<file path="config.mk">
export PLATFORM = asap7
export DESIGN_NAME = encoder32to5_rr
export DESIGN_NICKNAME = d
export VERILOG_FILES = /design/src/rtl/encoder32to5_rr.sv
export SDC_FILE = /design/constraint.sdc
export NUM_CORES = 1
export LEC_CHECK = 0
export ABC_AREA = 1
export ABC_CLOCK_PERIOD_IN_PS = 1965
export BUFFER_PORTS_ARGS = -buffer_cell BUFx2_ASAP7_75t_R
export CAP_MARGIN = 15
export CORE_UTILIZATION = 60
export CORNER = BC
export DETAILED_ROUTE_END_ITERATION = 8
export GPL_ROUTABILITY_DRIVEN = 0
export HOLD_SLACK_MARGIN = 10.0
export PLACE_DENSITY = 0.77
export SETUP_SLACK_MARGIN = 30.0
export SYNTH_ARGS = -nofsm -noshare
export SYNTH_HDL_FRONTEND = slang
export SYNTH_SLANG_ARGS = --single-unit
</file>
<file path="constraint.sdc">
# times in ps, capacitances in fF
create_clock -name clk -period 1965 [get_ports clk]
set_clock_uncertainty 20 [all_clocks]
set_input_delay 393 -clock clk [delete_from_list [all_inputs] [get_ports clk]]
set_output_delay 393 -clock clk [all_outputs]
set_load 0.5 [all_outputs]
</file>
<file path="src/rtl/encoder32to5_rr.sv">
// -----------------------------------------------------------------------------
// encoder32to5_rr
//   Funnels N request strobes into a binary index stream. Incoming strobes are
//   merged into a sticky pending vector, and one index per transfer is
//   presented on a registered valid/ready output. Pending lines are serviced in
//   round-robin order starting just after the most recently granted line.
//
// Ports
//   clk        rising-edge clock
//   rst_n      asynchronous active-low reset
//   en         capture enable; when low, req is ignored but draining continues
//   req        request strobes, one bit per line, merged into pending
//   flush      synchronous clear of all state; same-cycle req is discarded
//   idx_out    binary index of the granted line (registered)
//   valid_out  idx_out holds an unconsumed grant (registered)
//   ready_in   consumer accepts idx_out on an edge where valid_out is high
//   pending    current sticky request vector (registered)
//   busy       registered (|pending) | valid_out
// -----------------------------------------------------------------------------
module encoder32to5_rr #(
    parameter int N     = 32,
    parameter int IDX_W = 5
) (
    input  logic             clk,
    input  logic             rst_n,
    input  logic             en,
    input  logic [N-1:0]     req,
    input  logic             flush,
    output logic [IDX_W-1:0] idx_out,
    output logic             valid_out,
    input  logic             ready_in,
    output logic [N-1:0]     pending,
    output logic             busy
);

    logic [N-1:0]     r_pending;
    logic [IDX_W-1:0] r_idx;
    logic             r_valid;
    logic [IDX_W-1:0] r_ptr;
    logic             r_busy;

    logic [IDX_W-1:0] w_sel;
    logic             w_found;
    int               w_pos;
    logic             w_load;
    logic             w_grant;
    logic [N-1:0]     w_clr_mask;
    logic [IDX_W-1:0] w_ptr_nxt;
    logic [N-1:0]     w_pending_nxt;
    logic             w_valid_nxt;

    // Rotating priority scan: first pending line at or after r_ptr, wrapping
    // past N-1 back to 0. Only the registered pending vector is scanned, so a
    // same-cycle req never reaches the outputs combinationally.
    always_comb begin
        // NOTE: every variable gets a default before any conditional write so
        // no path leaves it unassigned, which would infer a latch.
        w_sel   = '0;
        w_found = 1'b0;
        w_pos   = 0;
        for (int i = 0; i < N; i++) begin
            w_pos = int'(r_ptr) + i;
            if (w_pos >= N) begin
                w_pos = w_pos - N;
            end
            if (!w_found && r_pending[IDX_W'(w_pos)]) begin
                w_found = 1'b1;
                w_sel   = IDX_W'(w_pos);
            end
        end
    end

    // The output register may take a new grant when it is empty or its current
    // grant is being consumed on this edge.
    always_comb begin
        w_load      = ~r_valid | ready_in;
        w_grant     = w_load & w_found;
        w_clr_mask  = '0;
        if (w_grant) begin
            w_clr_mask[w_sel] = 1'b1;
        end
        w_ptr_nxt     = (w_sel == IDX_W'(N - 1)) ? '0 : w_sel + 1'b1;
        // Set is OR-ed in after the clear, so a re-request of the bit being
        // granted keeps it pending.
        w_pending_nxt = (r_pending & ~w_clr_mask) | (en ? req : '0);
        w_valid_nxt   = w_load ? w_found : r_valid;
    end

    // NOTE: state registers use non-blocking assignments so every register
    // samples the pre-edge values, independent of statement order.
    always_ff @(posedge clk or negedge rst_n) begin
        if (!rst_n) begin
            r_pending <= '0;
            r_idx     <= '0;
            r_valid   <= 1'b0;
            r_ptr     <= '0;
            r_busy    <= 1'b0;
        end else if (flush) begin
            r_pending <= '0;
            r_idx     <= '0;
            r_valid   <= 1'b0;
            r_ptr     <= '0;
            r_busy    <= 1'b0;
        end else begin
            r_pending <= w_pending_nxt;
            r_valid   <= w_valid_nxt;
            if (w_grant) begin
                r_idx <= w_sel;
                r_ptr <= w_ptr_nxt;
            end
            // busy tracks the post-edge state, so it is derived from the
            // next-state values rather than the current registers.
            r_busy <= (|w_pending_nxt) | w_valid_nxt;
        end
    end

    assign idx_out   = r_idx;
    assign valid_out = r_valid;
    assign pending   = r_pending;
    assign busy      = r_busy;

endmodule

</file>
# Word-level counts from Yosys, hierarchy flattened
# Cells that the tools add are included.
# word_totals
in_bits	37
out_inout_bits	39
ff_bits	44
# classes
n_reduce_logical	65
add_sub_neg	64
mux	205
order_cmp	66
n_eq_ne	1
bitwise_logic	7
# op_table
operator	count
$mux W5	69
$lt A5 B7 Y1 const B	32
$ge A6 B6 Y1 const B	31
$bmux W1 S5	32
$sub A5 B1 Y5 const B	32
$mux W1	100
$add A5 B5 Y6 const B	16
$mux W32	3
$add A5 B4 Y6 const B	8
$and A32 B32 Y32	1
$logic_and A1 B1 Y1	32
$not A32 Y32	1
$or A32 B32 Y32	1
$reduce_or A32 Y1	1
$logic_not A1 Y1	31
$add A5 B3 Y6 const B	4
$add A5 B2 Y6 const B	2
$add A5 B1 Y6 const B	1
$ge A5 B6 Y1 const B	1
$lt A5 B6 Y1 const B	1
$add A5 B1 Y5 const B	1
$demux W1 S5	1
$eq A5 B5 Y1 const B	1
$ge A5 B1 Y1 const B	1
other kinds (4)	5

# Depth between registers and ports, before layout
# Gate-level depths: netlist (run 1).
# depth
depth_word	110
ltp_mapped	41
mapped_depth_nobuf	38

# Least setup slack after synthesis (run 1)
# Ideal clock, no wire load.
# synth_path
kind	register -> register
from	register r_ptr[2]
to	register r_busy, in the netlist busy
t_arrival_ps	639.9
synth_period_minus_slack_ps	675.3
stages_incl_launch_ff	37
t_required_ps	1929.7
setup_time_ps	15.3
setup_slack_ps	1289.7
cell_sequence	DFFASRHQNx1 > INVx2 > NAND2x2 > OAI21x1 > INVx2 > BUFx6f > AOI21x1 > OAI21x1 > AOI21x1 > NOR2x2 > NAND3x2 > NOR3x1 > NAND3x1 > NOR3x1 > NAND3x1 > NOR3x2 > NAND3x2 > NOR3x2 > NAND3x1 > NOR3x2 > NAND3x2 > NOR3x2 > NAND3x2 > NOR3x1 > NOR2x1 > INVx1 > OAI21x1 > AOI21x1 > NAND2x1 > OAI21x1 > NAND2x1 > NOR2x1 > NAND2x1 > NOR2x1 > NAND2x1 > NOR2x1 > AOI21x1
# synth_via
elab_chain_len	110
# synth_lines
item	line	rtl
start, declared	39	logic [IDX_W-1:0] r_ptr;
start signal, assigned	109	r_ptr <= w_ptr_nxt;
branches (longest 108 deep; another with $add A5 B1 Y6)	-	
$or A1 B1 Y1 (*)	113	r_busy <= (|w_pending_nxt) | w_valid_nxt;
$mux W1 (*)	98	end else if (flush) begin
end signal, assigned	113	
end, declared	40	logic r_busy;
# Every way passes the cells marked *. The select of a mux whose other input is x is not followed.
# A chain may end at the register's enable or synchronous reset.

# Final worst setup path (run 1)
# Ends and elaborated chain as after synthesis.

==> results of run 1 <==
flip-flops by register name, indices dropped and copies added (netlist names):
register   count
pending       32
idx_out        5
r_ptr          5
busy           1
valid_out      1
Yosys cell counts (2+ instances only):
cell	count	share of area
AND2x2	79	0.049
AND2x4	2	0.0021
AND3x1	43	0.027
AND5x1	4	0.0033
AO21x1	50	0.031
AO221x1	4	0.0042
AO22x1	7	0.0065
AO32x1	2	0.0017
AOI211x1	3	0.0037
AOI21x1	112	0.093
AOI22x1	3	0.0031
BUFx12f	2	0.0037
BUFx2	22	0.011
BUFx3	15	0.0094
BUFx4f	3	0.0025
BUFx6f	6	0.0062
DFFASRHQNx1	44	0.12
INVx1	172	0.054
INVx2	13	0.0054
INVx3	2	0.0010
NAND2x1	195	0.12
NAND2x2	6	0.0062
NAND3x1	45	0.051
NAND3x2	11	0.023
NOR2x1	206	0.13
NOR2x2	7	0.0073
NOR3x1	28	0.032
NOR3x2	12	0.025
OA21x2	24	0.017
OAI21x1	136	0.11
OAI22x1	2	0.0021
OR3x1	4	0.0025
OR4x1	5	0.0036
OR5x1	5	0.0042
XNOR2x2	2	0.0023
XOR2x2	16	0.018
power breakdown:
group / total (uW) / switching (uW) / internal, uW
registers: 44.9 / 12.5 / 32.4
clock network: 20.7 / 11.3 / 9.37
logic: 793 / 536 / 257
total: 859 / 560 / 299
layout by cell type, fill, tap and decap left out:
cell type      n
NOR2x2         7
AO32x1         2
AOI221x1       1
AND3x1        43
NOR2x1       206
NAND3x1       45
BUFx2         76
AND2x2        79
NAND2x2        6
INVx2         13
BUFx3          2
AND2x4         2
XOR2x2        16
INVx1        172
NOR3x1        28
OR5x1          5
OAI21x1      136
OR3x1          4
NAND2x1      195
AOI21x1      112
OR4x1          5
NOR3x2        12
AO221x1        4
AO22x1         7
DFFASRHQNx1   44
XNOR2x2        2
AND5x1         4
INVx3          2
OA21x2        24
AO21x1        50
AOI211x1       3
INVx4          1
OA211x2        1
AOI22x1        3
BUFx8          1
BUFx4          5
OAI22x1        2
TIEHIx1       44
NAND3x2       11
AND4x1         1
metrics by stage:
stage | instance area (sq um) | hold WS, ps
floorplan | 142.1 | 24.88
detailed placement | 146.3 | 26.56
CTS | 147.1 | 26.94
finish | 147.1 | 26.76
global route | 147.1 | 28.30
global placement | 146.3 | 26.27
critical path, delay by kind of cell, from the launching register on:
kind	cells	cell delay, ps
AND/OR/NAND/NOR	26	492
AO/OA/AOI/OAI	7	121
flip-flops	1	122
buffers and inverters	3	123
cell families (layout without fill, tap and decap cells):
| kind of cell | Yosys count | in the layout | share of synthesized area |
|---|---|---|---|
| buffers and inverters | 236 | 272 | 0.09419 |
| AO/OA/AOI/OAI | 345 | 345 | 0.2785 |
| other | 1 | 44 | 0.0003119 |
| flip-flops | 44 | 44 | 0.1189 |
| XOR/XNOR | 18 | 18 | 0.02058 |
| AND/OR/NAND/NOR | 653 | 653 | 0.4875 |
worst max path at each step:
stage,from,slack [ps],to,cells after the start
after floorplan,r_ptr[2],1290,busy,36
after global placement,r_ptr[2],1065,busy,36
after detailed placement,r_ptr[2],1058,busy,36
after CTS,r_ptr[2],1056,busy,36
after global routing,r_ptr[2],1012,busy,36
final,r_ptr[2],1040,busy,36
per-layer routing:
metal  global-route usage  up-vias
M3                 0.2810      796
M4                0.02552       68
M5                0.02897        2
M2                 0.3439     6107
M1                      -     4302
M7                      0        -
M6                      0        0
cell type report:
cell class / count / area, sq um
inverters: 187 / 8.427
flip-flops and latches: 44 / 16.68
fillers: 1378 / 83.15
tie cells: 44 / 1.925
clock buffers: 7 / 0.7582
well taps: 112 / 3.266
multi-input cells: 1016 / 110.3
repair buffers: 77 / 5.642
clock inverters: 1 / 0.08748
==> results.py, run 1 <==
metrics = {
    "critical_path": {
        "r2r-start": "r_ptr[2]",
        "critical-path-slowest-cell": "DFFASRHQNx1",
        "reg2reg_depth": 36,
        "critPathMaxFanout": 22,
        "start_kind": "register",
        "timing.critical_path.required_ps": 1976,
        "r2r_end": "busy",
        "reg2reg_setup_slack_ps": 1040,
        "slowest_delay_ps": 122,
        "cp_data_arrival_time_ps": 936,
        "worstSetupPathType": "reg -> reg",
        "endpoint_kind": "register",
    },
    "final_layout": {
        "layoutNonFillerInstCount": 1488,
        "final_core_util": 0.6389,
        "layout.nets": 1412,
        "syn2layout_area_growth_pct": 4.886,
        "antenna_cells": 0,
        "drive_gt1_frac": 0.1890,
    },
    "sta": {
        "max-slew-margin-rel": 0.4132,
        "finalHoldViolCount": 0,
        "layout_worst_path_cycle_share": 0.4709,
        "rsz0062_at_grt": "false",
        "setup_ws_ps": 1040,
        "min_period_ps": 925.4,
        "clock.fmax_ghz": 1.081,
        "tightest_slew_ps": 187.8,
        "finalMaxSlewViolations": 0,
        "final.setup.tns_ps": 0,
        "final-setup-viol-count": 0,
    },
    "clocking": {
        "clock_path_buffers": 2,
        "cts-root-buf": "BUFx4",
        "cts_buffers": 5,
        "postCtsSetupRepairBufs": 0,
        "cts_tree": "done",
        "htree_num_levels": 2,
        "ctsHoldBuffers": 0,
        "path_clk_slew_ps": 20,
        "insertion_delay_ps": 44,
        "cts.sinks": 44,
        "ctsResizeCount": 0,
    },
    "pwr": {
        "leakage_uw": 0.08734,
        "p_total_uw": 858.6,
        "p_per_area_nw_per_um2": 5837,
        "peakVddDrop_v": 0.002004,
    },
    "hold_path": {
        "worstHoldStart": "idx_out[0]",
        "holdCritPathClass": "reg -> reg",
        "hold-path-endpoint": "idx_out[0]",
        "worstHoldPathCells": 2,
    },
    "yosys": {
        "synthCells": 1297,
        "postSynth.asyncResetShare": 1.000,
        "yosysSeqAreaShare": 0.1189,
        "synth.lib_cells_used.distinct": 41,
        "syn_avg_cell_area_sq_um": 0.1081,
        "synth-seq-cells": 44,
        "netlist_area_sq_um": 140.2,
        "ys_warn_count": 1,
        "synthFlopType": "DFFASRHQNx1",
    },
    "place": {
        "dp_slack_ps": 1058,
        "port_buffers": 75,
        "dp_cells": 1480,
        "dpl.hpwl_mm": 2.982,
    },
    "global_routing": {
        "grt_max_degree": 45,
        "track_usage": 0.1399,
        "grt_pass1_vias": 10050,
        "grt_overflow": 0,
        "grt_pass1_wl_mm": 5.365,
    },
    "route": {
        "m4_length_um": 406,
        "vias_per_cell": 7.577,
        "routedWlPerCell_um": 2.347,
        "wl_m2_mm": 1.290,
        "drc": 0,
        "ant_nets": 0,
        "drt_first_pass_iters": 4,
        "wl_m3_mm": 1.689,
        "vias": 11280,
        "top_layer": "M6",
        "first_iter_violations": 191,
        "wirelength_mm": 3.492,
    },
    "die": {
        "rows": 56,
        "coreArea_sq_um": 230.2,
        "die-area_sq_um": 298.9,
        "dieWidth_um": 17.29,
        "io_pins": 76,
        "start_util": 0.6091,
        "die_h_um": 17.29,
    },
    "outcome": {
        "status": "finished, final reports clean",
    },
    "job": {
        "cap_violations": 0,
    },
}
No activity file was read; power rests on OpenSTA's default activity.
==> run 2, diff against run 1 <==
Settings changed: ABC_CLOCK_PERIOD_IN_PS 1965 to 813, CORE_UTILIZATION 60 to 57.
Clock period 1965 ps to 813 ps, I/O delays scaled along.
==> run 2 against run 1 <==
Against the previous run: largest cell class unchanged; maximum frequency is 23% higher; via count increased by 2.1%; global-route usage shrank 0.32 points; total power rose by 150%; flip-flop and latch count stayed put; register-to-register slack got worse by 980 ps.
==> results.py, run 2 (synthesis gave the netlist of run 1 again) <==
metrics = {
    "sta": {
        "holdWs_ps": 27.77,
        "tightest_slew_ps": 159.3,
        "clock.fmax_ghz": 1.328,
        "layout_worst_path_cycle_share": 0.9261,
        "finalMaxSlewViolations": 0,
        "finalHoldViolCount": 0,
        "rsz0062_at_grt": "false",
        "min_period_ps": 752.9,
        "final-setup-viol-count": 0,
        "max-slew-margin-rel": 0.5021,
        "setup_ws_ps": 60.11,
        "final.setup.tns_ps": 0,
    },
    "global_routing": {
        "grt_pass1_vias": 10250,
        "grt_overflow": 0,
        "grt_max_degree": 45,
        "grt_pass1_wl_mm": 5.540,
        "track_usage": 0.1367,
    },
    "hold_path": {
        "holdCritPathClass": "reg -> reg",
    },
    "die": {
        "die-area_sq_um": 312.8,
        "io_pins": 76,
        "coreArea_sq_um": 240.2,
        "dieWidth_um": 17.69,
        "start_util": 0.5839,
        "die_h_um": 17.69,
        "rows": 57,
    },
    "clocking": {
        "insertion_delay_ps": 43,
        "cts.sinks": 44,
        "htree_num_levels": 2,
        "path_clk_slew_ps": 19,
        "ctsHoldBuffers": 0,
        "cts_buffers": 5,
        "cts-root-buf": "BUFx4",
        "cts_tree": "done",
        "clock_path_buffers": 2,
    },
    "route": {
        "ant_nets": 0,
        "drc": 0,
        "first_iter_violations": 196,
        "routedWlPerCell_um": 2.376,
        "vias_per_cell": 7.542,
        "vias": 11520,
        "drt_first_pass_iters": 4,
        "wirelength_mm": 3.628,
    },
    "final_layout": {
        "largest_reg_flops": 32,
        "multi_input_area_sq_um": 110.7,
        "layoutNonFillerInstCount": 1527,
        "layout.nets": 1451,
        "final_common_cell": "NOR2x1",
        "register_area_sq_um": 16.68,
        "antenna_cells": 0,
        "syn2layout_area_growth_pct": 7.548,
        "fillers": 1380,
        "final_core_util": 0.6280,
        "drive_gt1_frac": 0.2116,
        "most-common-layout-cells": "206 x NOR2x1, 194 x NAND2x1, 171 x INVx1",
    },
    "place": {
        "port_buffers": 75,
        "dp_slack_ps": 45.30,
        "dpl.hpwl_mm": 3.053,
        "dp_cells": 1501,
    },
    "critical_path": {
        "start_kind": "register",
        "path_buf_inv": 5,
        "critical-path-slowest-cell": "DFFASRHQNx1",
        "worstSetupPathType": "reg -> reg",
        "critPathMaxFanout": 16,
        "slowest_delay_ps": 44,
        "crit_family": "simple AND/OR/NAND/NOR gates",
        "timing.critical_path.required_ps": 824,
        "reg2reg_setup_slack_ps": 60,
        "endpoint_kind": "register",
        "cp_data_arrival_time_ps": 764,
    },
    "pwr": {
        "leakage_uw": 0.09137,
        "p_per_area_nw_per_um2": 14080,
        "peakVddDrop_v": 0.005326,
    },
    "outcome": {
        "status": "finished, final reports clean",
    },
    "job": {
        "cap_violations": 0,
    },
}
## run 2: area by class of cell
class / count / share of cell area
Multi-Input combinational cell: 1017 / 0.7338
Sequential cell: 44 / 0.1106
Timing Repair Buffer: 115 / 0.06080
Inverter: 187 / 0.05616
Tap cell: 114 / 0.02204
Tie cell: 44 / 0.01276
Clock buffer: 5 / 0.003383
Clock inverter: 1 / 0.0004833
## run 2: final timing paths
check                        endpoint       start  depth (start not counted)
max                              busy    r_ptr[1]                         38
min                        idx_out[0]  idx_out[0]                          2
max reg2reg                      busy    r_ptr[1]                         38
min reg2reg                idx_out[0]  idx_out[0]                          2
max in group asynchronous  pending[9]       rst_n                          1
min in group asynchronous  idx_out[2]       rst_n                          1
## run 2: what timing repair did
item                       in CTS  in global routing
gates resized for setup         0                  9
setup endpoints to repair       0                  1
setup buffers                   0                 19
## run 2: per-layer routing
| layer | global-route usage | vias to the layer above | wire length (um) |
|---|---|---|---|
| M7 | 0 | - | 0 |
| M6 | 0 | 0 | 3 |
| M5 | 0.01831 | 2 | 53 |
| M4 | 0.02818 | 62 | 477 |
| M3 | 0.2775 | 902 | 1790 |
| M2 | 0.3374 | 6176 | 1303 |
| M1 | - | 4375 | - |
## run 2: report_power, final
group          total [uW]  switching, uW  leakage, uW  internal [uW]
registers            91.6           13.3      0.00475           78.2
clock network        41.3           25.8     0.000429           15.5
logic                1990           1340       0.0862            653
## run 2: through the flow
stage          power [uW]  area, sq um
2_1_floorplan        1816        142.1
3_3_place_gp         2012        148.0
3_5_place_dp         2021        148.0
4_1_cts              2065        148.6
5_1_grt              2196        150.8
6_report             2124        150.8
## run 2: tightest hold or removal path: cells and delay by family, from the launching register on
family | cells | cell delay [ps]
compound gates | 1 | 14
buf+inv | 1 | 7
flops | 1 | 40
==> run 3, diff against run 2 <==
Settings changed: ABC_AREA 1 to 0, CORE_UTILIZATION 57 to 56, PLACE_DENSITY 0.77 to 0.76.
==> run 3 against run 2 <==
Against the previous run: hold slack gained 2.8 ps; critical path type unchanged; largest cell class unchanged; via count up 4.3%; final cell count fell by 19%; setup slack improved by 15 ps; count of clock-buffer cells in the layout increased by 1; core utilization fell by 2.8 points; sequential share of layout area rose by 1.9 points; flip-flop and latch count is the same; first-iteration DRC count grew to 2.8 times the previous value.
==> results.py, run 3 <==
metrics = {
    "outcome": {
        "status": "finished, final reports clean",
    },
    "final_layout": {
        "antenna_cells": 0,
        "final_common_cell": "OR3x1",
        "layout.nets": 1167,
        "largest_reg_flops": 32,
        "most-common-layout-cells": "94 x OR3x1, 84 x OA211x2, 82 x AND2x2",
        "syn2layout_area_growth_pct": 5.524,
        "drive_gt1_frac": 0.3767,
    },
    "critical_path": {
        "worstSetupPathType": "reg -> reg",
        "reg2reg_depth": 17,
        "crit_family": "simple AND/OR/NAND/NOR gates",
        "slowest_delay_ps": 79,
        "path_buf_inv": 1,
        "timing.critical_path.required_ps": 834,
        "reg2reg_setup_slack_ps": 75,
        "endpoint_kind": "register",
        "critPathMaxFanout": 34,
        "critical-path-slowest-cell": "INVx1",
        "cp_data_arrival_time_ps": 759,
        "startpoint": "r_ptr[1]",
        "worstPathCellList": "INVx1, OA211x2, OA33x2, AND3x2, AO221x1, OR4x1, OR5x1, NOR3x1, AO33x2, OR3x1, NOR2x1, OR4x1, OA22x2, OR5x1, OR5x1, OR4x1, OA31x2",
        "r2r_end": "busy",
        "r2r-start": "r_ptr[1]",
        "start_kind": "register",
    },
    "clocking": {
        "path_clk_slew_ps": 21,
        "cts_tree": "done",
        "postCtsSetupRepairBufs": 0,
        "ctsResizeCount": 0,
        "clock_path_buffers": 2,
        "cts_buffers": 5,
        "insertion_delay_ps": 45,
        "htree_num_levels": 2,
        "ctsHoldBuffers": 0,
        "cts-root-buf": "BUFx4",
        "cts.sinks": 44,
    },
    "hold_path": {
        "hold-path-endpoint": "idx_out[1]",
        "holdCritPathClass": "reg -> reg",
        "worstHoldPathCells": 2,
        "worstHoldStart": "idx_out[1]",
    },
    "sta": {
        "clock.fmax_ghz": 1.355,
        "min_period_ps": 737.9,
        "layout_worst_path_cycle_share": 0.9076,
        "finalHoldViolCount": 0,
        "tightest_slew_ps": 169.2,
        "final.setup.tns_ps": 0,
        "finalMaxSlewViolations": 0,
        "max-slew-margin-rel": 0.4712,
        "rsz0062_at_grt": "false",
        "final-setup-viol-count": 0,
    },
    "die": {
        "io_pins": 76,
        "start_util": 0.5682,
        "rows": 54,
        "coreArea_sq_um": 214.2,
        "die-area_sq_um": 280.2,
        "dieWidth_um": 16.74,
        "die_h_um": 16.74,
    },
    "yosys": {
        "synth.area.top_cells": "DFFASRHQNx1 14%, OA211x2 8.1%, OR3x1 6.8%",
        "yosysTopAreaCell": "DFFASRHQNx1",
        "yosysSeqAreaShare": 0.1371,
        "synth-seq-cells": 44,
        "postSynth.asyncResetShare": 1.000,
        "ys_warn_count": 1,
        "synthCells": 1062,
        "netlist_area_sq_um": 121.7,
        "synth_top_area_share": 0.1371,
        "syn_avg_cell_area_sq_um": 0.1146,
        "synthFlopType": "DFFASRHQNx1",
        "synth.lib_cells_used.distinct": 43,
        "yosysMostFrequentCell": "OR3x1",
        "ys_top_cells_by_count": "94 x OR3x1, 84 x OA211x2, 82 x AND2x2",
    },
    "route": {
        "drc": 0,
        "wirelength_mm": 3.930,
        "vias_per_cell": 9.694,
        "ant_nets": 0,
        "drt_first_pass_iters": 5,
        "vias": 12010,
        "routedWlPerCell_um": 3.172,
        "first_iter_violations": 557,
    },
    "global_routing": {
        "track_usage": 0.1615,
        "grt_pass1_wl_mm": 5.703,
        "grt_max_degree": 63,
        "grt_pass1_vias": 10180,
        "grt_overflow": 0,
    },
    "place": {
        "port_buffers": 75,
        "dpl.hpwl_mm": 3.184,
    },
    "job": {
        "cap_violations": 0,
    },
}
## run 3: final cells by class
cell class | instances | area (sq um)
Fill cell | 1261 | 85.76
Clock inverter | 2 | 0.1750
Tap cell | 108 | 3.149
Timing Repair Buffer | 81 | 6.167
Inverter | 63 | 2.756
Clock buffer | 6 | 0.6853
Sequential cell | 44 | 16.68
Multi-Input combinational cell | 891 | 96.85
Tie cell | 44 | 1.925
## run 3: worst max-delay path by stage
stage,end,slack (ps),cells past startpoint
floorplan,busy,234,21
global placement,busy,102,17
detailed placement,busy,97,17
CTS,busy,92,17
global route,busy,66,17
finish,busy,75,17
## run 3: per-layer routing
layer / global-route usage / vias up / wire length [um]
M6: 0 / 0 / 2
M7: 0 / - / 0
M5: 0.05143 / 4 / 189
M3: 0.3420 / 1367 / 1960
M2: 0.3499 / 6289 / 1143
M4: 0.03991 / 157 / 636
M1: - / 4194 / -
## run 3: cell families after synthesis
logic type,Yosys count,share of synthesized area
simple gates,490,0.3821
compound gates,367,0.3690
buf+inv,126,0.06651
flops,44,0.1371
xor+xnor,34,0.04494
other cells,1,0.0003595
## run 3: worst register-to-register path: cells and delay by family (launching register included)
family / cells / stage delay, ps
AOI/OAI and AO/OA: 6 / 216
buffers and inverters: 1 / 80
DFF: 1 / 79
and+or+nand+nor: 10 / 339
## run 3: per-stage QoR
stage,setup slack [ps],hold slack (ps),util,cell area (sq um),instances
after global routing,65.55,31.87,0.5995,128.4,1239
final,75.14,30.55,0.5995,128.4,1239
after detailed placement,97.03,29.04,0.5955,127.5,1231
after floorplan,233.9,26.62,-,123.6,1105
after global placement,102.0,28.43,0.5955,127.5,1231
after CTS,92.39,29.91,0.5995,128.4,1239
Power of run 3 is left out: the tool's default activity adds up to more than one toggle a clock period on the data nets, which glitch-free logic cannot reach.
